Note: the PDK is modified. The flow below ran on ASAP7 with modified .lib files, in which the cells' delays, pin capacitances and power were randomly rescaled. The results are therefore not those of the original ASAP7. The other PDK files (.lef, .gds, wire RC) are unchanged.

## src/rtl/pulse_drv_pkg.sv

```systemverilog
// Shared types and sizing helpers for the pulse stretch LED driver.
package pulse_drv_pkg;

  typedef enum logic [1:0] {IDLE, ON, GAP} pulse_state_t;

  // Wide enough to hold the larger of the two phase lengths.
  function automatic int timer_width(input int on_c, input int gap_c);
    int mx;
    mx = (on_c > gap_c) ? on_c : gap_c;
    return $clog2(mx + 1);
  endfunction

endpackage

```

## src/rtl/pulse_timer.sv

```systemverilog
// Loadable down-counter shared by the ON and GAP phases; holds at zero.
module pulse_timer #(
  parameter int W = 3
) (
  input  logic         clk,
  input  logic         reset,
  input  logic         load,
  input  logic [W-1:0] load_val,
  output logic         zero
);

  logic [W-1:0] cnt_r;

  // Count register: load has priority, otherwise decrement until zero.
  always_ff @(posedge clk or posedge reset) begin
    if (reset) begin
      cnt_r <= {W{1'b0}};
    end else if (load) begin
      cnt_r <= load_val;
    end else if (cnt_r != {W{1'b0}}) begin
      cnt_r <= cnt_r - W'(1);
    end else begin
      cnt_r <= cnt_r;
    end
  end

  assign zero = (cnt_r == {W{1'b0}});

endmodule

```

## src/rtl/pulse_stretch_driver.sv

```systemverilog
// Stretches event ticks into fixed LED pulses with a guaranteed dark gap.
// Optional PWM dimming during ON is enabled by defining PULSE_DRV_PWM_EN.
module pulse_stretch_driver
  import pulse_drv_pkg::*;
#(
  parameter int ON_CYCLES  = 5_000_000,
  parameter int GAP_CYCLES = 2_500_000,
  parameter int CNT_W      = 4,
  parameter int PWM_W      = 4
) (
  input  logic             clk,
  input  logic             reset,
  input  logic             tick_in,
  input  logic             clr_ovf,
  input  logic [PWM_W-1:0] duty,
  output logic             led,
  output logic             busy,
  output logic [CNT_W-1:0] pending,
  output logic             overflow
);

  localparam int TMR_W = timer_width(ON_CYCLES, GAP_CYCLES);
  localparam logic [TMR_W-1:0] ON_LOAD  = TMR_W'(ON_CYCLES - 1);
  localparam logic [TMR_W-1:0] GAP_LOAD = TMR_W'(GAP_CYCLES - 1);
  localparam logic [CNT_W-1:0] CNT_MAX  = {CNT_W{1'b1}};

  pulse_state_t     state_r, next_state_s;
  logic             led_r, busy_r, overflow_r;
  logic [CNT_W-1:0] pending_r, pending_nxt_s;
  logic             overflow_nxt_s, led_nxt_s;
  logic             start_s, consume_s, drop_s;
  logic             load_s, zero_s;
  logic [TMR_W-1:0] load_val_s;

  pulse_timer #(.W(TMR_W)) u_timer (
    .clk      (clk),
    .reset    (reset),
    .load     (load_s),
    .load_val (load_val_s),
    .zero     (zero_s)
  );

  // Next-state, timer load and event-consume decode.
  always_comb begin
    start_s      = tick_in | (pending_r != {CNT_W{1'b0}});
    next_state_s = state_r;
    load_s       = 1'b0;
    load_val_s   = ON_LOAD;
    consume_s    = 1'b0;
    case (state_r)
      IDLE: begin
        if (start_s) begin
          next_state_s = ON;
          load_s       = 1'b1;
          consume_s    = 1'b1;
        end else begin
          next_state_s = IDLE;
        end
      end
      ON: begin
        if (zero_s) begin
          next_state_s = GAP;
          load_s       = 1'b1;
          load_val_s   = GAP_LOAD;
        end else begin
          next_state_s = ON;
        end
      end
      GAP: begin
        if (zero_s && start_s) begin
          next_state_s = ON;
          load_s       = 1'b1;
          consume_s    = 1'b1;
        end else if (zero_s) begin
          next_state_s = IDLE;
        end else begin
          next_state_s = GAP;
        end
      end
      default: begin
        next_state_s = IDLE;
      end
    endcase
  end

  // A consume without a tick implies a non-empty queue, so no underflow.
  always_comb begin
    drop_s        = tick_in & ~consume_s & (pending_r == CNT_MAX);
    pending_nxt_s = pending_r;
    if (tick_in && !consume_s && !drop_s) begin
      pending_nxt_s = pending_r + CNT_W'(1);
    end else if (!tick_in && consume_s) begin
      pending_nxt_s = pending_r - CNT_W'(1);
    end else begin
      pending_nxt_s = pending_r;
    end
    if (drop_s) begin
      overflow_nxt_s = 1'b1;
    end else if (clr_ovf) begin
      overflow_nxt_s = 1'b0;
    end else begin
      overflow_nxt_s = overflow_r;
    end
  end

`ifdef PULSE_DRV_PWM_EN
  logic [PWM_W-1:0] pwm_cnt_r, pwm_nxt_s;
  assign pwm_nxt_s = pwm_cnt_r + PWM_W'(1);

  // Free-running PWM counter.
  always_ff @(posedge clk or posedge reset) begin
    if (reset) begin
      pwm_cnt_r <= {PWM_W{1'b0}};
    end else begin
      pwm_cnt_r <= pwm_nxt_s;
    end
  end

  // Compare against the value the counter takes in the cycle led is shown.
  assign led_nxt_s = (next_state_s == ON) && (pwm_nxt_s < duty);
`else
  logic unused_duty_s;
  assign unused_duty_s = ^duty;
  assign led_nxt_s     = (next_state_s == ON);
`endif

  // State and registered outputs.
  always_ff @(posedge clk or posedge reset) begin
    if (reset) begin
      state_r    <= IDLE;
      led_r      <= 1'b0;
      busy_r     <= 1'b0;
      pending_r  <= {CNT_W{1'b0}};
      overflow_r <= 1'b0;
    end else begin
      state_r    <= next_state_s;
      led_r      <= led_nxt_s;
      busy_r     <= (next_state_s != IDLE);
      pending_r  <= pending_nxt_s;
      overflow_r <= overflow_nxt_s;
    end
  end

  assign led      = led_r;
  assign busy     = busy_r;
  assign pending  = pending_r;
  assign overflow = overflow_r;

endmodule

```

## config.mk

```make
export PLATFORM = asap7
export DESIGN_NAME = pulse_stretch_driver
export DESIGN_NICKNAME = d
export VERILOG_FILES = /design/src/rtl/pulse_drv_pkg.sv /design/src/rtl/pulse_timer.sv /design/src/rtl/pulse_stretch_driver.sv
export SDC_FILE = /design/constraint.sdc
export NUM_CORES = 1
export LEC_CHECK = 0
export BC_NLDM_LIB_FILES = /design/modified/asap7sc7p5t_AO_RVT_FF_nldm_211120.lib /design/modified/asap7sc7p5t_INVBUF_RVT_FF_nldm_220122.lib /design/modified/asap7sc7p5t_OA_RVT_FF_nldm_211120.lib /design/modified/asap7sc7p5t_SIMPLE_RVT_FF_nldm_211120.lib /design/modified/asap7sc7p5t_SEQ_RVT_FF_nldm_220123.lib
export BUFFER_PORTS_ARGS = -buffer_cell BUFx2_ASAP7_75t_R
export CAP_MARGIN = 20
export CORE_UTILIZATION = 45
export CORNER = BC
export DETAILED_ROUTE_END_ITERATION = 6
export MAX_ROUTING_LAYER = M5
export PLACE_DENSITY = 0.63
export SLEW_MARGIN = 20
export SYNTH_ARGS = -nofsm -noshare
export SYNTH_HDL_FRONTEND = slang
export SYNTH_SLANG_ARGS = --single-unit
```

## constraint.sdc

```tcl
# times in ps, capacitances in fF
create_clock -name clk -period 700 [get_ports clk]
set_input_delay 140 -clock clk [delete_from_list [all_inputs] [get_ports clk]]
set_output_delay 140 -clock clk [all_outputs]
set_load 2 [all_outputs]
```

## asap7_excerpts/config.mk

```make
# Excerpt of asap7/config.mk
# The design's config.mk overrides what is set with ?=.
export DONT_USE_CELLS          = *x1p*_ASAP7* *xp*_ASAP7*
export DONT_USE_CELLS          += SDF* ICG*
export PLACE_DENSITY ?= 0.60
export MIN_ROUTING_LAYER       ?= M2
export MIN_CLK_ROUTING_LAYER   ?= M4
export MAX_ROUTING_LAYER       ?= M7
```

## asap7_excerpts/tech.lef

```lef
# Excerpt of asap7/lef/asap7_tech_1x_201209.lef
LAYER M2
  TYPE ROUTING ;
  DIRECTION HORIZONTAL ;
  WIDTH 0.018 ;
  PITCH 0.045 0.036 ;
END M2
LAYER M3
  TYPE ROUTING ;
  DIRECTION VERTICAL ;
  PITCH 0.036 ;
  WIDTH 0.018 ;
END M3
LAYER M4
  TYPE ROUTING ;
  DIRECTION HORIZONTAL ;
  PITCH 0.048 ;
  WIDTH 0.024 ;
END M4
LAYER M5
  TYPE ROUTING ;
  DIRECTION VERTICAL ;
  PITCH 0.048 ;
  WIDTH 0.024 ;
END M5
LAYER M6
  TYPE ROUTING ;
  DIRECTION HORIZONTAL ;
  PITCH 0.064 ;
  WIDTH 0.032 ;
END M6
LAYER M7
  TYPE ROUTING ;
  DIRECTION VERTICAL ;
  PITCH 0.064 ;
  WIDTH 0.032 ;
  TYPE ROUTING ;
  DIRECTION VERTICAL ;
END M7
# Excerpt of asap7/lef/asap7sc7p5t_28_R_1x_220121a.lef
SITE asap7sc7p5t
  CLASS CORE ;
  SIZE 0.054 BY 0.270 ;
END asap7sc7p5t
```

## asap7_excerpts/setRC.tcl

```tcl
# Excerpt of asap7/setRC.tcl
# Resistance in kohm and capacitance in fF, per um of wire. Final timing uses extracted values instead.
set_layer_rc -layer M2 -resistance 4.62311E-02 -capacitance 1.84542E-01
set_layer_rc -layer M3 -resistance 3.63251E-02 -capacitance 1.53955E-01
set_layer_rc -layer M4 -resistance 2.03083E-02 -capacitance 1.89434E-01
set_layer_rc -layer M5 -resistance 1.93005E-02 -capacitance 1.71593E-01
set_layer_rc -layer M6 -resistance 1.18619E-02 -capacitance 1.76146E-01
set_layer_rc -layer M7 -resistance 1.25311E-02 -capacitance 1.47030E-01
set_wire_rc -signal -resistance 3.23151E-02 -capacitance 1.73323E-01
set_wire_rc -clock -resistance 5.13971E-02 -capacitance 1.44549E-01
```

## asap7_excerpts/modified/cells.lib

```liberty
/* Modified .lib (not the original ASAP7 values) */
/* Excerpt of the modified library that the flow read. Cells: for some kinds of gate, the type with
   the most instances after synthesis of the first run. It also covers part of the worst setup path
   after synthesis of the first run. Some of that path's arcs have their delay table, with only the
   index points near the path's slews and loads. Where several tables fit an arc's edges, the
   slowest sets its delay; tables that set no delay on this path are left out. The other tables are
   samples, cut to their first index points. All files have the units and conditions of the first.
   Other cells, attributes and tables are omitted. */
/* /design/modified/asap7sc7p5t_AO_RVT_FF_nldm_211120.lib (modified) */
library (asap7sc7p5t_AO_RVT_FF_nldm_211120) {
  delay_model : table_lookup;
  capacitive_load_unit (1,ff);
  leakage_power_unit : "1pW";
  time_unit : "1ps";
  voltage_unit : "1V";
  nom_voltage : 0.77;
  lu_table_template (delay_template_7x7_x1) {
    variable_1 : input_net_transition;
    variable_2 : total_output_net_capacitance;
  }
  cell (AO21x1_ASAP7_75t_R) {
    area : 0.08748;
    leakage_power () {
      value : 86.936;
    }
    pin (Y) {
      direction : output;
      function : "(A1 * A2) + (B)";
      timing () {
        related_pin : "A1";
        timing_sense : positive_unate;
        timing_type : combinational;
        cell_fall (delay_template_7x7_x1) {
          index_1 ("5, 10, 20");
          index_2 ("2.88, 5.76");
          values ( \
            "16.786, 22.5328", \
            "18.0278, 23.7787", \
            "20.4358, 26.1913" \
          );
        }
      }
    }
    pin (A1) {
      direction : input;
      capacitance : 0.502206;
    }
    pin (A2) {
      direction : input;
      capacitance : 0.51368;
    }
    pin (B) {
      direction : input;
      capacitance : 0.513915;
    }
  }
}
/* /design/modified/asap7sc7p5t_INVBUF_RVT_FF_nldm_220122.lib (modified) */
library (asap7sc7p5t_INVBUF_RVT_FF_nldm_211120) {
  lu_table_template (delay_template_7x7_x1) {
    variable_1 : input_net_transition;
    variable_2 : total_output_net_capacitance;
  }
  cell (BUFx2_ASAP7_75t_R) {
    area : 0.0729;
    leakage_power () {
      value : 113.072;
    }
    pin (Y) {
      direction : output;
      function : "A";
    }
    pin (A) {
      direction : input;
      capacitance : 0.502027;
    }
  }
  cell (BUFx3_ASAP7_75t_R) {
    area : 0.08748;
    pin (Y) {
      direction : output;
      function : "A";
      timing () {
        related_pin : "A";
        timing_sense : positive_unate;
        timing_type : combinational;
        cell_fall (delay_template_7x7_x1) {
          index_1 ("5, 10, 20");
          index_2 ("1.44, 2.88, 5.76");
          values ( \
            "11.6883, 13.2343, 15.842", \
            "13.2376, 14.7848, 17.386", \
            "16.1986, 17.742, 20.3482" \
          );
        }
      }
    }
    pin (A) {
      direction : input;
      capacitance : 0.603356;
    }
  }
  cell (INVx1_ASAP7_75t_R) {
    area : 0.04374;
    leakage_power () {
      value : 44.6842;
    }
    pin (Y) {
      direction : output;
      function : "!A";
      timing () {
        related_pin : "A";
        timing_sense : negative_unate;
        timing_type : combinational;
        cell_fall (delay_template_7x7_x1) {
          index_1 ("5, 10");
          index_2 ("2.88, 5.76, 11.52");
          values ( \
            "8.951, 15.0873, 27.3287", \
            "10.4601, 16.5366, 28.7552" \
          );
        }
      }
    }
    pin (A) {
      direction : input;
      capacitance : 0.629019;
    }
  }
}
/* /design/modified/asap7sc7p5t_OA_RVT_FF_nldm_211120.lib (modified) */
library (asap7sc7p5t_OA_RVT_FF_nldm_211120) {
  lu_table_template (delay_template_7x7_x1) {
    variable_1 : input_net_transition;
    variable_2 : total_output_net_capacitance;
  }
  cell (OA211x2_ASAP7_75t_R) {
    area : 0.11664;
    pin (Y) {
      direction : output;
      function : "(A1 * B * C) + (A2 * B * C)";
      timing () {
        related_pin : "B";
        timing_sense : positive_unate;
        timing_type : combinational;
        when : "(A1 * A2 * C)";
        cell_fall (delay_template_7x7_x1) {
          index_1 ("5, 10");
          index_2 ("1.44, 2.88");
          values ( \
            "18.1553, 20.1994", \
            "19.2797, 21.3214" \
          );
        }
      }
    }
    pin (A1) {
      direction : input;
      capacitance : 0.438344;
    }
    pin (A2) {
      direction : input;
      capacitance : 0.462039;
    }
    pin (B) {
      direction : input;
      capacitance : 0.353984;
    }
    pin (C) {
      direction : input;
      capacitance : 0.362281;
    }
  }
  cell (OAI21x1_ASAP7_75t_R) {
    area : 0.11664;
    leakage_power () {
      value : 113.553;
    }
    pin (Y) {
      direction : output;
      function : "(!A1 * !A2) + (!B)";
    }
    pin (A1) {
      direction : input;
      capacitance : 1.00376;
    }
    pin (A2) {
      direction : input;
      capacitance : 0.873925;
    }
    pin (B) {
      direction : input;
      capacitance : 1.1169;
    }
  }
}
/* /design/modified/asap7sc7p5t_SIMPLE_RVT_FF_nldm_211120.lib (modified) */
library (asap7sc7p5t_SIMPLE_RVT_FF_nldm_250407) {
  lu_table_template (delay_template_7x7) {
    variable_1 : input_net_transition;
    variable_2 : total_output_net_capacitance;
  }
  power_lut_template (power_template_7x7) {
    variable_1 : input_transition_time;
    variable_2 : total_output_net_capacitance;
  }
  cell (AND2x2_ASAP7_75t_R) {
    area : 0.08748;
    cell_leakage_power : 161.759;
    leakage_power () {
      value : 161.759;
    }
    pin (Y) {
      direction : output;
      function : "(A * B)";
      timing () {
        related_pin : "A";
        timing_sense : positive_unate;
        timing_type : combinational;
        cell_fall (delay_template_7x7) {
          index_1 ("5, 10, 20, 40");
          index_2 ("1.44, 2.88");
          values ( \
            "10.648, 12.2725", \
            "11.8727, 13.4972", \
            "14.2673, 15.8926", \
            "18.0588, 19.7558" \
          );
        }
      }
      internal_power () {
        related_pin : "B";
        rise_power (power_template_7x7) {
          index_1 ("5, 10");
          index_2 ("1.44, 2.88");
          values ( \
            "0.721843, 0.745947", \
            "0.710927, 0.731997" \
          );
        }
      }
    }
    pin (A) {
      direction : input;
      capacitance : 0.373248;
    }
    pin (B) {
      direction : input;
      capacitance : 0.380827;
    }
  }
  cell (FAx1_ASAP7_75t_R) {
    area : 0.20412;
    cell_leakage_power : 254.502;
    leakage_power () {
      value : 254.502;
    }
    pin (CON) {
      direction : output;
      function : "(!A * !B) + (!A * !CI) + (!B * !CI)";
    }
    pin (SN) {
      direction : output;
      function : "(A * B * !CI) + (A * !B * CI) + (!A * B * CI) + (!A * !B * !CI)";
      timing () {
        related_pin : "CI";
        timing_sense : positive_unate;
        timing_type : combinational;
        when : "(!A * B)";
        cell_fall (delay_template_7x7) {
          index_1 ("5, 10");
          index_2 ("0.72, 1.44");
          values ( \
            "22.3136, 30.0771", \
            "23.4923, 31.2998" \
          );
        }
      }
    }
    pin (A) {
      direction : input;
      capacitance : 1.92068;
    }
    pin (B) {
      direction : input;
      capacitance : 2.10746;
    }
    pin (CI) {
      direction : input;
      capacitance : 1.55221;
    }
  }
  cell (NAND2x1_ASAP7_75t_R) {
    area : 0.08748;
    cell_leakage_power : 111.725;
    leakage_power () {
      value : 111.725;
    }
    pin (Y) {
      direction : output;
      function : "(!A) + (!B)";
      timing () {
        related_pin : "A";
        timing_sense : negative_unate;
        timing_type : combinational;
        cell_rise (delay_template_7x7) {
          index_1 ("5, 10");
          index_2 ("0.72, 1.44, 2.88");
          values ( \
            "6.5917, 8.29362, 11.6019", \
            "7.98488, 9.69697, 13.0278" \
          );
        }
      }
    }
    pin (A) {
      direction : input;
      capacitance : 0.766076;
    }
    pin (B) {
      direction : input;
      capacitance : 0.76719;
    }
  }
  cell (NOR2x1_ASAP7_75t_R) {
    area : 0.08748;
    cell_leakage_power : 46.7904;
    leakage_power () {
      value : 46.7904;
    }
    pin (Y) {
      direction : output;
      function : "(!A * !B)";
      timing () {
        related_pin : "A";
        timing_sense : negative_unate;
        timing_type : combinational;
        cell_rise (delay_template_7x7) {
          index_1 ("5, 10");
          index_2 ("0.72, 1.44");
          values ( \
            "7.20765, 9.21438", \
            "8.5023, 10.5731" \
          );
        }
      }
    }
    pin (A) {
      direction : input;
      capacitance : 0.91513;
    }
    pin (B) {
      direction : input;
      capacitance : 0.92752;
    }
  }
  cell (OR3x1_ASAP7_75t_R) {
    area : 0.08748;
    cell_leakage_power : 108.482;
    leakage_power () {
      value : 108.482;
    }
    pin (Y) {
      direction : output;
      function : "(A) + (B) + (C)";
    }
    pin (A) {
      direction : input;
      capacitance : 0.457587;
    }
    pin (B) {
      direction : input;
      capacitance : 0.429231;
    }
    pin (C) {
      direction : input;
      capacitance : 0.452388;
    }
  }
  cell (OR4x1_ASAP7_75t_R) {
    area : 0.10206;
    pin (Y) {
      direction : output;
      function : "(A) + (B) + (C) + (D)";
      timing () {
        related_pin : "A";
        timing_sense : positive_unate;
        timing_type : combinational;
        cell_fall (delay_template_7x7) {
          index_1 ("20, 40, 80");
          index_2 ("0.72, 1.44, 2.88");
          values ( \
            "25.9629, 28.885, 33.6728", \
            "30.9378, 33.9629, 38.8368", \
            "38.4087, 41.4098, 46.2685" \
          );
        }
      }
    }
    pin (A) {
      direction : input;
      capacitance : 0.459851;
    }
    pin (B) {
      direction : input;
      capacitance : 0.429551;
    }
    pin (C) {
      direction : input;
      capacitance : 0.428634;
    }
    pin (D) {
      direction : input;
      capacitance : 0.44131;
    }
  }
  cell (TIEHIx1_ASAP7_75t_R) {
    area : 0.04374;
    cell_leakage_power : 1.6951;
    leakage_power () {
      value : 1.6951;
    }
    pin (H) {
      direction : output;
      function : "1";
    }
  }
  cell (XNOR2x2_ASAP7_75t_R) {
    area : 0.16038;
    cell_leakage_power : 242.353;
    leakage_power () {
      value : 242.353;
    }
    pin (Y) {
      direction : output;
      function : "(A * B) + (!A * !B)";
      timing () {
        related_pin : "A";
        timing_sense : non_unate;
        timing_type : combinational;
        cell_rise (delay_template_7x7) {
          index_1 ("5, 10");
          index_2 ("1.44, 2.88, 5.76");
          values ( \
            "13.8927, 15.4118, 18.1392", \
            "14.6668, 16.1895, 18.9142" \
          );
        }
      }
      internal_power () {
        related_pin : "B";
        rise_power (power_template_7x7) {
          index_1 ("5, 10, 20");
          index_2 ("1.44, 2.88");
          values ( \
            "1.37095, 1.39258", \
            "1.35785, 1.37819", \
            "1.34991, 1.37066" \
          );
        }
      }
    }
    pin (A) {
      direction : input;
      capacitance : 0.735923;
    }
    pin (B) {
      direction : input;
      capacitance : 0.689751;
    }
  }
}
/* /design/modified/asap7sc7p5t_SEQ_RVT_FF_nldm_220123.lib (modified) */
library (asap7sc7p5t_SEQ_RVT_FF_nldm_220123) {
  lu_table_template (delay_template_7x7) {
    variable_1 : input_net_transition;
    variable_2 : total_output_net_capacitance;
  }
  power_lut_template (passive_power_template_7x1) {
    variable_1 : input_transition_time;
  }
  cell (DFFASRHQNx1_ASAP7_75t_R) {
    area : 0.37908;
    leakage_power () {
      value : 347.021;
    }
    pin (QN) {
      direction : output;
      function : "IQN";
      timing () {
        related_pin : "CLK";
        timing_sense : non_unate;
        timing_type : rising_edge;
        cell_rise (delay_template_7x7) {
          index_1 ("5, 10");
          index_2 ("0.72, 1.44");
          values ( \
            "35.4661, 38.8568", \
            "36.9206, 40.321" \
          );
        }
      }
    }
    pin (CLK) {
      direction : input;
      capacitance : 0.39749;
      internal_power () {
        when : "(!D * !RESETN * !SETN * !QN)";
        rise_power (passive_power_template_7x1) {
          index_1 ("5, 10");
          values ( \
            "0.2676, 0.263728" \
          );
        }
      }
    }
    pin (D) {
      direction : input;
      capacitance : 0.492509;
    }
    pin (RESETN) {
      direction : input;
      capacitance : 0.634298;
    }
    pin (SETN) {
      direction : input;
      capacitance : 0.919923;
    }
    ff (IQN,IQNN) {
      clear : "!SETN";
      clocked_on : "CLK";
      next_state : "!D";
      preset : "!RESETN";
    }
  }
}
```

The following results are with the modified .lib, not the original.
# Cells and area after synthesis of the first run, for the excerpt's cell types

Instances and area:

| cell                          | count | area of all instances (um2) |
|---|---|---|
| DFFASRHQNx1                   | 31    | 11.751 |
| INVx1                         | 17    | 0.744 |
| AND2x2                        | 15    | 1.312 |
| XNOR2x2                       | 12    | 1.925 |
| AO21x1                        | 11    | 0.962 |
| NAND2x1                       | 10    | 0.875 |
| OR3x1                         | 6     | 0.525 |
| BUFx2                         | 4     | 0.292 |
| OAI21x1                       | 3     | 0.350 |
| BUFx3                         | 3     | 0.262 |
| OR4x1                         | 2     | 0.204 |
| NOR2x1                        | 2     | 0.175 |
| FAx1                          | 1     | 0.204 |
| OA211x2                       | 1     | 0.117 |
| TIEHIx1                       | 1     | 0.044 |
| types not in the excerpt (19) | 62    | 7.611 |
| all cells                     | 181   | 27.352 |

# Worst setup path after synthesis of the first run, arc by arc

OpenSTA, ideal clock, no wires.

Path kind: input-to-reg
Input arrival: 140.0 ps

Arcs:

| cell    | pins     | transitions  | slew at the input (ps) | fanout | load (fF) | cell delay (ps) |
|---|---|---|---|---|---|---|
| INVx1   | A -> Y   | rise -> fall | 0.0                    | 6      | 3.64      | 9.1 |
| AO21x1  | A1 -> Y  | fall -> fall | 17.1                   | 4      | 2.97      | 19.9 |
| AO21x1  | B -> Y   | fall -> fall | 14.8                   | 4      | 1.83      | 16.9 |
| BUFx3   | A -> Y   | fall -> fall | 10.4                   | 10     | 4.81      | 16.6 |
| AND2x2  | A -> Y   | fall -> fall | 10.8                   | 1      | 1.55      | 12.2 |
| FAx1    | CI -> SN | fall -> fall | 5.4                    | 2      | 0.92      | 24.5 |
| OR4x1   | A -> Y   | fall -> fall | 22.5                   | 1      | 0.35      | 25.1 |
| OA211x2 | B -> Y   | fall -> fall | 8.2                    | 1      | 0.60      | 17.7 |
| BUFx3   | A -> Y   | fall -> fall | 6.5                    | 1      | 0.49      | 11.1 |

Arrival time: 293.1 ps
Required time: 695.5 ps
Slack: 402.4 ps

The following results are with the modified .lib, not the original.
==> flow_summary.yaml, run 1 <==
run_status:
  outcome: "finished, final reports clean"
sta:
  finClkSkew_ps: 3.80
  period_needed_ps: 281
  post-route-period-util_pct: 40.2
  hold_slack_ps: 33.8
  finalSetupViolations: 0
  rsz0062_at_grt: "false"
  fmax_mhz: 3560
  slew_headroom_pct: 55.8
  maxSlewViolCount: 0
  setup_tns_ps: 0
  worst_slew_pin_slew_ps: 142
  final-hold-violation-count: 0
logic_synthesis:
  yosysSeqAreaShare_pct: 43.0
  yosysTopAreaCell: "DFFASRHQNx1"
  syn-cell-area_um2: 27.4
  ys_ff_latch: 31
  synth_cell_type_count: 34
  ys_warn_count: 1
  synth_ff_type: "DFFASRHQNx1"
  postSynthCellCount: 181
  syn_area_per_cell_um2: 0.151
  async_flop_share_pct: 100
  synth_top_area_share_pct: 43.0
  synthTopCellsByArea: "DFFASRHQNx1 (43%), XNOR2x2 (7.0%), AND2x2 (4.8%)"
grt:
  grt-ovfl-total: 0
  grt_usage_pct: 7.82
  grt_pass1_wl_um: 741
  grt_pass1_vias: 1588
  grt_max_degree: 32
floorplan:
  core_um2: 58.4
  dieWidth_um: 9.80
  start_util_pct: 46.9
  pin_count: 15
  num_rows: 28
  die_area_um2: 96.0
  fp.dieH_um: 9.80
critical_path:
  end_kind: "flop"
  worst-path-buf-inv: 2
  crit_top_cell: "AO21x1"
  worstPathArrival_ps: 311
  cp.required_ps: 730
  cp_max_fo: 13
  crit_path_max_incr_delay_ps: 30
  r2r_slack_ps: 460
  critPathLaunchType: "primary input"
  crit_type: "in2reg"
  critPathTopFamily: "compound AO/OA/AOI/OAI gates"
  path_cells: "BUFx2, INVx1, AO21x1, AO21x1, AND2x2, FAx1, OR4x1, OA211x2"
  cpMaxStageDelayCell: "AO21x1"
power:
  ir_worst_vdd_mv: 0.939
  combPwrFrac_pct: 29.3
  p_leak_uw: 0.0250
  clkPwrFrac_pct: 28.2
  power_uw: 121
  powerDensity_mw_per_mm2: 3930
  power.switching_uw: 42.9
  p_seq_share_pct: 42.5
  p_int_uw: 77.9
  p_sw_share_pct: 35.5
drt:
  route.detailed.drc: 0
  drt_iter0_markers: 21
  dr.pass1.iters: 3
  wl_um: 455
  ant_nets: 0
  vias: 1789
  routedWlPerCell_um: 1.65
  avgViaCountPerCell: 6.48
clock_network:
  clk_latency_ps: 35
  cts_tree: "done"
  numCtsBuffers: 5
  root_buffer: "BUFx2"
  clockBufferDepth: 2
  ctsResizeCount: 0
  postCtsSetupBuffers: 0
  cts_hold_buf: 0
  clkSinkCount: 31
  h-tree-depth: 2
  cts.clk_slew.worst_paths_ps: 19
cells_and_area:
  area_growth_pct: 12.4
  fillers: 302
  diodes: 0
  drive_gt1_share_pct: 28.6
  final_cell_mix: "DFFASRHQNx1 (31), TIEHIx1 (31), INVx1 (17)"
  final_util_pct: 52.7
  nets: 228
worst_hold_path:
  hold_class: "reg2reg"
placed_design:
  portBuffers: 10
  gp_congestion: 0.566
  hpwl_um: 332
run:
  drv_cap: 0
-- path summary, 6_finish.rpt --
path | cells after the start | from | to
min | 1 | u_timer.cnt_r[22]$_DFFE_PP0P_ | u_timer.cnt_r[22]$_DFFE_PP0P_
max reg2reg | 8 | u_timer.cnt_r[0]$_DFFE_PP0P_ | pending[1]$_DFFE_PP0P_
max in group asynchronous | 2 | reset | u_timer.cnt_r[8]$_DFFE_PP0P_
max | 8 | tick_in | pending[1]$_DFFE_PP0P_
min in group asynchronous | 2 | reset | u_timer.cnt_r[21]$_DFFE_PP0P_
min reg2reg | 1 | u_timer.cnt_r[22]$_DFFE_PP0P_ | u_timer.cnt_r[22]$_DFFE_PP0P_
-- synth_stat cells (all sizes together) (2+ instances only) --
cell type	count
AO32	2
AND3	10
AOI21	5
XNOR2	13
AO21	11
OA21	3
XOR2	4
OR3	7
OR4	2
INV	17
NAND3	3
NAND2	12
BUF	9
DFFASRHQN	31
OR2	4
AO31	2
OAI21	3
NOR2	2
AND5	10
AND2	15
AND4	9
-- sequential cells by signal, indices dropped and copies added (netlist names) --
register       count
u_timer.cnt_r     23
pending            4
busy               1
led                1
overflow           1
state_r            1
-- cells by family (layout without fill, tap and decap cells) --
logic type / Yosys count / count (layout) / share of synthesized area [%]
buf+inv: 26 / 35 / 5.81
compound gates: 29 / 29 / 12.0
simple gates: 76 / 76 / 28.3
other cells: 1 / 31 / 0.160
fa+ha+maj: 1 / 1 / 0.746
xor+xnor: 17 / 17 / 10.0
flops: 31 / 31 / 43.0
-- power groups by stage --
stage,clock [uW],sequential [uW],combinational (uW)
after CTS,35.3,51.2,35.6
after global placement,0,52.2,34.8
final,34.1,51.3,35.4
after detailed placement,0,52.4,35.6
after global routing,37.1,51.7,36.9
after floorplan,0,51.6,30.8
-- through the flow --
step / instances / cell area (um^2) / worst slack, ps
after floorplan: 211 / 28.7 / 402
after global placement: 268 / 30.2 / 387
after detailed placement: 268 / 30.2 / 383
after CTS: 276 / 30.7 / 420
after global routing: 276 / 30.7 / 414
final: 276 / 30.7 / 419
-- area by class of cell --
cell class                      instances  area (um^2)  share of cell area (%)
Multi-Input combinational cell        123         14.0                    45.4
Sequential cell                        31         11.8                    38.2
Tap cell                               56         1.63                    5.31
Tie cell                               31         1.36                    4.41
Inverter                               17        0.744                    2.42
Timing Repair Buffer                   10        0.729                    2.37
Clock buffer                            5        0.365                    1.19
Clock inverter                          3        0.204                   0.664
-- layer usage --
metal	track usage (%)	routed length (um)	vias up
M7	-	0	-
M6	-	0	0
M1	-	-	672
M5	2.49	15	0
M2	12.9	174	1024
M3	12.2	239	76
M4	1.72	26	17
Note: power is estimated with default switching activity, not from simulation.
==> inputs of run 2 (changes only) <==
Settings changed: PLACE_DENSITY 0.63 to 0.66.
Clock period 700 ps to 255 ps, I/O delays scaled along.
The following results are with the modified .lib, not the original.
==> run 2 against run 1 <==
  * Sequential share of layout area down 0.22 points
  * Global-route usage up 0.25 points
  * Final cell count up 0.72%
  * Via count down 1.5%
  * Power rose to 2.8 times the previous value
  * Worst hold slack worse by 5.8 ps
==> flow_summary.yaml, run 2 (synthesized netlist as in run 1, its figures left out) <==
floorplan:
  core_um2: 58.4
  dieWidth_um: 9.80
  num_rows: 28
  fp.dieH_um: 9.80
  pin_count: 15
  start_util_pct: 46.9
  die_area_um2: 96.0
grt:
  grt_pass1_vias: 1664
  grt_max_degree: 32
  grt_pass1_wl_um: 760
  grt-ovfl-total: 0
  grt_usage_pct: 8.08
  grt_util_m4_pct: 1.42
  grt_use_m2_pct: 14.3
  m3_usage_pct: 12.2
  busiest_layer: "M2"
clock_network:
  clk_latency_ps: 34
  cts_hold_buf: 0
  postCtsSetupBuffers: 0
  root_buffer: "BUFx2"
  numCtsBuffers: 5
  ctsResizeCount: 0
  clkSinkCount: 31
  cts_tree: "done"
  cts.clk_slew.worst_paths_ps: 18
  h-tree-depth: 2
  clockBufferDepth: 2
critical_path:
  end_kind: "flop"
  critPathLaunchType: "flop"
  worstPathArrival_ps: 247
  reg2regPathDepth: 8
  crit_type: "reg2reg"
  cp_max_fo: 9
  cp.required_ps: 286
placed_design:
  hpwl_um: 331
  dp_cells: 270
  gp_congestion: 0.567
  portBuffers: 10
cells_and_area:
  final_util_pct: 53.0
  nets: 230
  final_cells: 278
  area_growth_pct: 13.1
  final_cell_mix: "DFFASRHQNx1 (31), TIEHIx1 (31), INVx1 (17), BUFx2 (17), AND2x2 (15)"
  top_register: "u_timer.cnt_r"
  drive_gt1_share_pct: 29.3
  largest_reg_flops: 23
  diodes: 0
drt:
  wl_um: 458
  routedWlPerCell_um: 1.65
  route.detailed.drc: 0
  ant_nets: 0
  vias: 1763
  avgViaCountPerCell: 6.34
  drt_iter0_markers: 17
  dr.pass1.iters: 4
sta:
  rsz0062_at_grt: "false"
  slew_headroom_pct: 52.9
  finClkSkew_ps: 2.98
  fmax_mhz: 4640
  final-hold-violation-count: 0
  maxSlewViolCount: 0
  worst_slew_pin_slew_ps: 151
  period_needed_ps: 215
  finalSetupViolations: 0
  setup_tns_ps: 0
  post-route-period-util_pct: 84.5
worst_hold_path:
  hold_class: "in2reg"
  hold_depth: 3
power:
  powerDensity_mw_per_mm2: 10800
  p_leak_uw: 0.0254
  ir_worst_vdd_mv: 2.25
run_status:
  outcome: "finished, final reports clean"
run:
  drv_cap: 0
==> run 2: cell count changes in the layout (fill, tap and decap cells not counted) <==
cell	before	now
BUFx3	0	2
INVx3	2	0
BUFx2	15	17
==> run 2: through the flow <==
stage                     hold WS (ps)  total power, uW  instance area [um^2]  worst slack, ps
after global placement            33.0              240                  30.4             43.4
final                             28.0              333                  30.9             39.7
after detailed placement          33.1              240                  30.4             43.0
after CTS                         26.8              336                  30.9             39.6
after floorplan                   31.4              226                  28.7             21.8
after global routing              26.8              347                  30.9             31.4
==> run 2: report_power, final <==
| part | internal, uW | total [uW] | switching [uW] | leakage (uW) |
|---|---|---|---|---|
| combinational | 55.1 | 95.9 | 40.8 | 0.0184 |
| clock | 43.5 | 96.1 | 52.6 | 0.000440 |
| sequential | 123 | 141 | 17.6 | 0.00648 |
==> run 2: worst paths after layout <==
kind,start,to,slack [ps]
worst min register to register,u_timer.cnt_r[22]$_DFFE_PP0P_,u_timer.cnt_r[22]$_DFFE_PP0P_,34
min in group asynchronous,reset,u_timer.cnt_r[3]$_DFFE_PP0P_,50
max in group asynchronous,reset,u_timer.cnt_r[2]$_DFFE_PP0P_,176
worst min-delay path,clr_ovf,overflow$_DFFE_PP0P_,28
worst max-delay path,u_timer.cnt_r[1]$_DFFE_PP0P_,pending[1]$_DFFE_PP0P_,40
worst max register to register,u_timer.cnt_r[1]$_DFFE_PP0P_,pending[1]$_DFFE_PP0P_,40
==> run 2: worst max-delay path, stage by stage (launching register included) <==
cell and delay, ps:
DFFASRHQNx1 52, AND5x2 26, AND4x1 30, NAND2x2 8, AO21x1 13, AND2x2 11
FAx1 26, OR4x1 26, OA211x2 18
==> run 2: cell type report <==
cell class / count / area [um^2]
Tap cell: 56 / 1.63
Clock inverter: 1 / 0.0583
Clock buffer: 7 / 0.510
Multi-Input combinational cell: 123 / 14.0
Timing Repair Buffer: 12 / 0.904
Sequential cell: 31 / 11.8
Fill cell: 325 / 27.5
Tie cell: 31 / 1.36
Inverter: 17 / 0.744
==> run 2: layer usage <==
layer  vias up  routed length (um)
M1         675                   -
M2        1011                 194
M3          62                 229
M4          15                  20
M5           0                  14
M6           0                   0
M7           -                   0
==> inputs of run 3 (changes only) <==
Settings changed: ABC_AREA set to 1, PLACE_DENSITY 0.66 to 0.63.
Clock period 255 ps to 200 ps, I/O delays scaled along.
The following results are with the modified .lib, not the original.
==> run 3 against run 2 <==
  * Register-to-register slack worse by 31 ps
  * Count of clock-buffer cells in the layout shrank 1
  * Clock power rose by 48%
  * Core utilization is 1.2 points higher
  * Final area increased by 11%
  * Sequential cell count unchanged
  * Non-clock buffer count rose by 9
  * Worst hold slack got worse by 21 ps
  * First-iteration DRC count up 130%
  * Critical path depth up 4
==> flow_summary.yaml, run 3 <==
placed_design:
  hpwl_um: 354
  dp_cells: 307
  portBuffers: 10
  gp_congestion: 0.550
clock_network:
  cts_hold_buf: 0
  root_buffer: "BUFx2"
  ctsResizeCount: 0
  clockBufferDepth: 2
  clkSinkCount: 31
  clk_latency_ps: 34
  h-tree-depth: 2
  postCtsSetupBuffers: 0
  cts.clk_slew.worst_paths_ps: 20
  numCtsBuffers: 5
  cts_tree: "done"
logic_synthesis:
  synth_ff_type: "DFFASRHQNx1"
  syn-cell-area_um2: 29.8
  synthTopCellsByArea: "DFFASRHQNx1 (39%), AND3x1 (6.2%), NAND2x2 (5.9%)"
  synth_top_cells_by_count: "DFFASRHQNx1 (31), INVx1 (22), AND3x1 (21)"
  yosysTopAreaCell: "DFFASRHQNx1"
  ys_warn_count: 1
  synth_most_common_cell: "DFFASRHQNx1"
  syn_area_per_cell_um2: 0.145
  synth_top_area_share_pct: 39.5
  ys_ff_latch: 31
  postSynthCellCount: 205
  async_flop_share_pct: 100
  yosysSeqAreaShare_pct: 39.5
  synth_cell_type_count: 32
sta:
  post-route-period-util_pct: 95.8
  finClkSkew_ps: 2.70
  rsz0062_at_grt: "false"
  setup_tns_ps: 0
  final-hold-violation-count: 0
  period_needed_ps: 192
  slew_headroom_pct: 81.6
  finalSetupViolations: 0
  fmax_mhz: 5220
  maxSlewViolCount: 0
  worst_slew_pin_slew_ps: 59.0
  hold_slack_ps: 6.78
critical_path:
  cp_max_fo: 3
  worstPathArrival_ps: 214
  end_kind: "flop"
  critPathLaunchType: "flop"
  cp.required_ps: 222
  crit_type: "reg2reg"
power:
  combPwrFrac_pct: 29.1
  p_leak_uw: 0.0304
  p_seq_share_pct: 38.9
  powerDensity_mw_per_mm2: 12900
  ir_worst_vdd_mv: 3.11
  clkPwrFrac_pct: 32.0
  power.switching_uw: 151
  p_int_uw: 292
  p_sw_share_pct: 34.1
floorplan:
  pin_count: 15
  dieWidth_um: 10.1
  start_util_pct: 47.0
  num_rows: 29
  die_area_um2: 103
  core_um2: 63.4
  fp.dieH_um: 10.1
grt:
  grt_pass1_vias: 1741
  grt_max_degree: 32
  grt_pass1_wl_um: 798
  grt_usage_pct: 8.09
  grt-ovfl-total: 0
cells_and_area:
  final_cells: 315
  drive_gt1_share_pct: 35.8
  diodes: 0
  nets: 265
  largest_reg_flops: 23
  final_cell_mix: "DFFASRHQNx1 (31), TIEHIx1 (31), INVx1 (22)"
  top_register: "u_timer.cnt_r"
  area_growth_pct: 15.3
drt:
  drt_iter0_markers: 39
  wl_um: 469
  dr.pass1.iters: 2
  vias: 1808
  avgViaCountPerCell: 5.74
  route.detailed.drc: 0
  ant_nets: 0
  routedWlPerCell_um: 1.49
worst_hold_path:
  hold_class: "in2reg"
run:
  drv_cap: 0
run_status:
  outcome: "finished, final reports clean"
## run 3: changes by cell type in the layout (fill, tap and decap cells not counted), sizes merged, moves of 7 or more
cell   delta
AND3     +11
AND5     -10
BUF       +8
INV      +13
NAND2    +16
NOR2     +10
OAI21     +8
OR3       -7
XNOR2     -7
## run 3: kinds of logic after synthesis
| family | share of synthesized area [%] |
|---|---|
| and+or+nand+nor | 29.8 |
| AOI/OAI and AO/OA | 15.8 |
| buffers and inverters | 7.64 |
| DFF | 39.5 |
| xor gates and xnor gates | 6.46 |
| adders and majority gates | 0.685 |
| other | 0.147 |
## run 3: power by group through the flow
stage | Combinational, uW | Sequential [uW] | Clock (uW)
4_1_cts | 130 | 172 | 145
3_5_place_dp | 130 | 177 | 0
6_report | 129 | 172 | 142
5_1_grt | 136 | 173 | 153
2_1_floorplan | 101 | 175 | 0
3_3_place_gp | 128 | 176 | 0
## run 3: final cells by class
class	count	area (um^2)
fill	359	29.1
inverter	29	1.46
timing repair buffer	21	1.69
sequential	31	11.8
tie	31	1.36
clock inverter	2	0.131
tap	58	1.69
clock buffer	6	0.539
multi-input combinational	137	15.7
## run 3: per-stage QoR
stage / worst slack (ps) / util (%) / area, um^2 / total power [uW]
final: 8.47 / 54.1 / 34.3 / 443
after global routing: 0.373 / 54.1 / 34.3 / 462
after CTS: 7.46 / 54.1 / 34.3 / 448
after detailed placement: 11.5 / 53.1 / 33.7 / 306
after global placement: 13.7 / 53.1 / 33.7 / 304
after floorplan: 8.75 / - / 31.1 / 276
## run 3: worst paths after layout
kind	startpoint	end	slack [ps]	cells after the start
worst min register to register	overflow$_DFFE_PP0P_	overflow$_DFFE_PP0P_	34	1
min in group asynchronous	reset	u_timer.cnt_r[22]$_DFFE_PP0P_	25	3
max in group asynchronous	reset	u_timer.cnt_r[10]$_DFFE_PP0P_	160	3
worst max register to register	u_timer.cnt_r[13]$_DFFE_PP0P_	pending[2]$_DFFE_PP0P_	8	12
worst min-delay path	clr_ovf	overflow$_DFFE_PP0P_	7	2
worst max-delay path	u_timer.cnt_r[13]$_DFFE_PP0P_	pending[2]$_DFFE_PP0P_	8	12
## run 3: critical path: stages, from the launching register on
cell and delay (ps):
DFFASRHQNx1 49, NAND2x2 15, NOR2x2 11, NAND2x2 12
NOR2x2 11, AOI21x1 8, OAI21x1 8, NOR2x2 10
FAx1 16, INVx1 9, NAND2x1 6, NAND2x1 8
XOR2x2 16
## run 3: layer usage
metal / vias to the layer above / global-route usage (%) / routed length, um
M4: 11 / 1.82 / 25
M2: 1021 / 13.8 / 188
M7: - / - / 0
M5: 0 / 1.86 / 10
M3: 47 / 12.7 / 245
M6: 0 / - / 0
M1: 729 / - / -
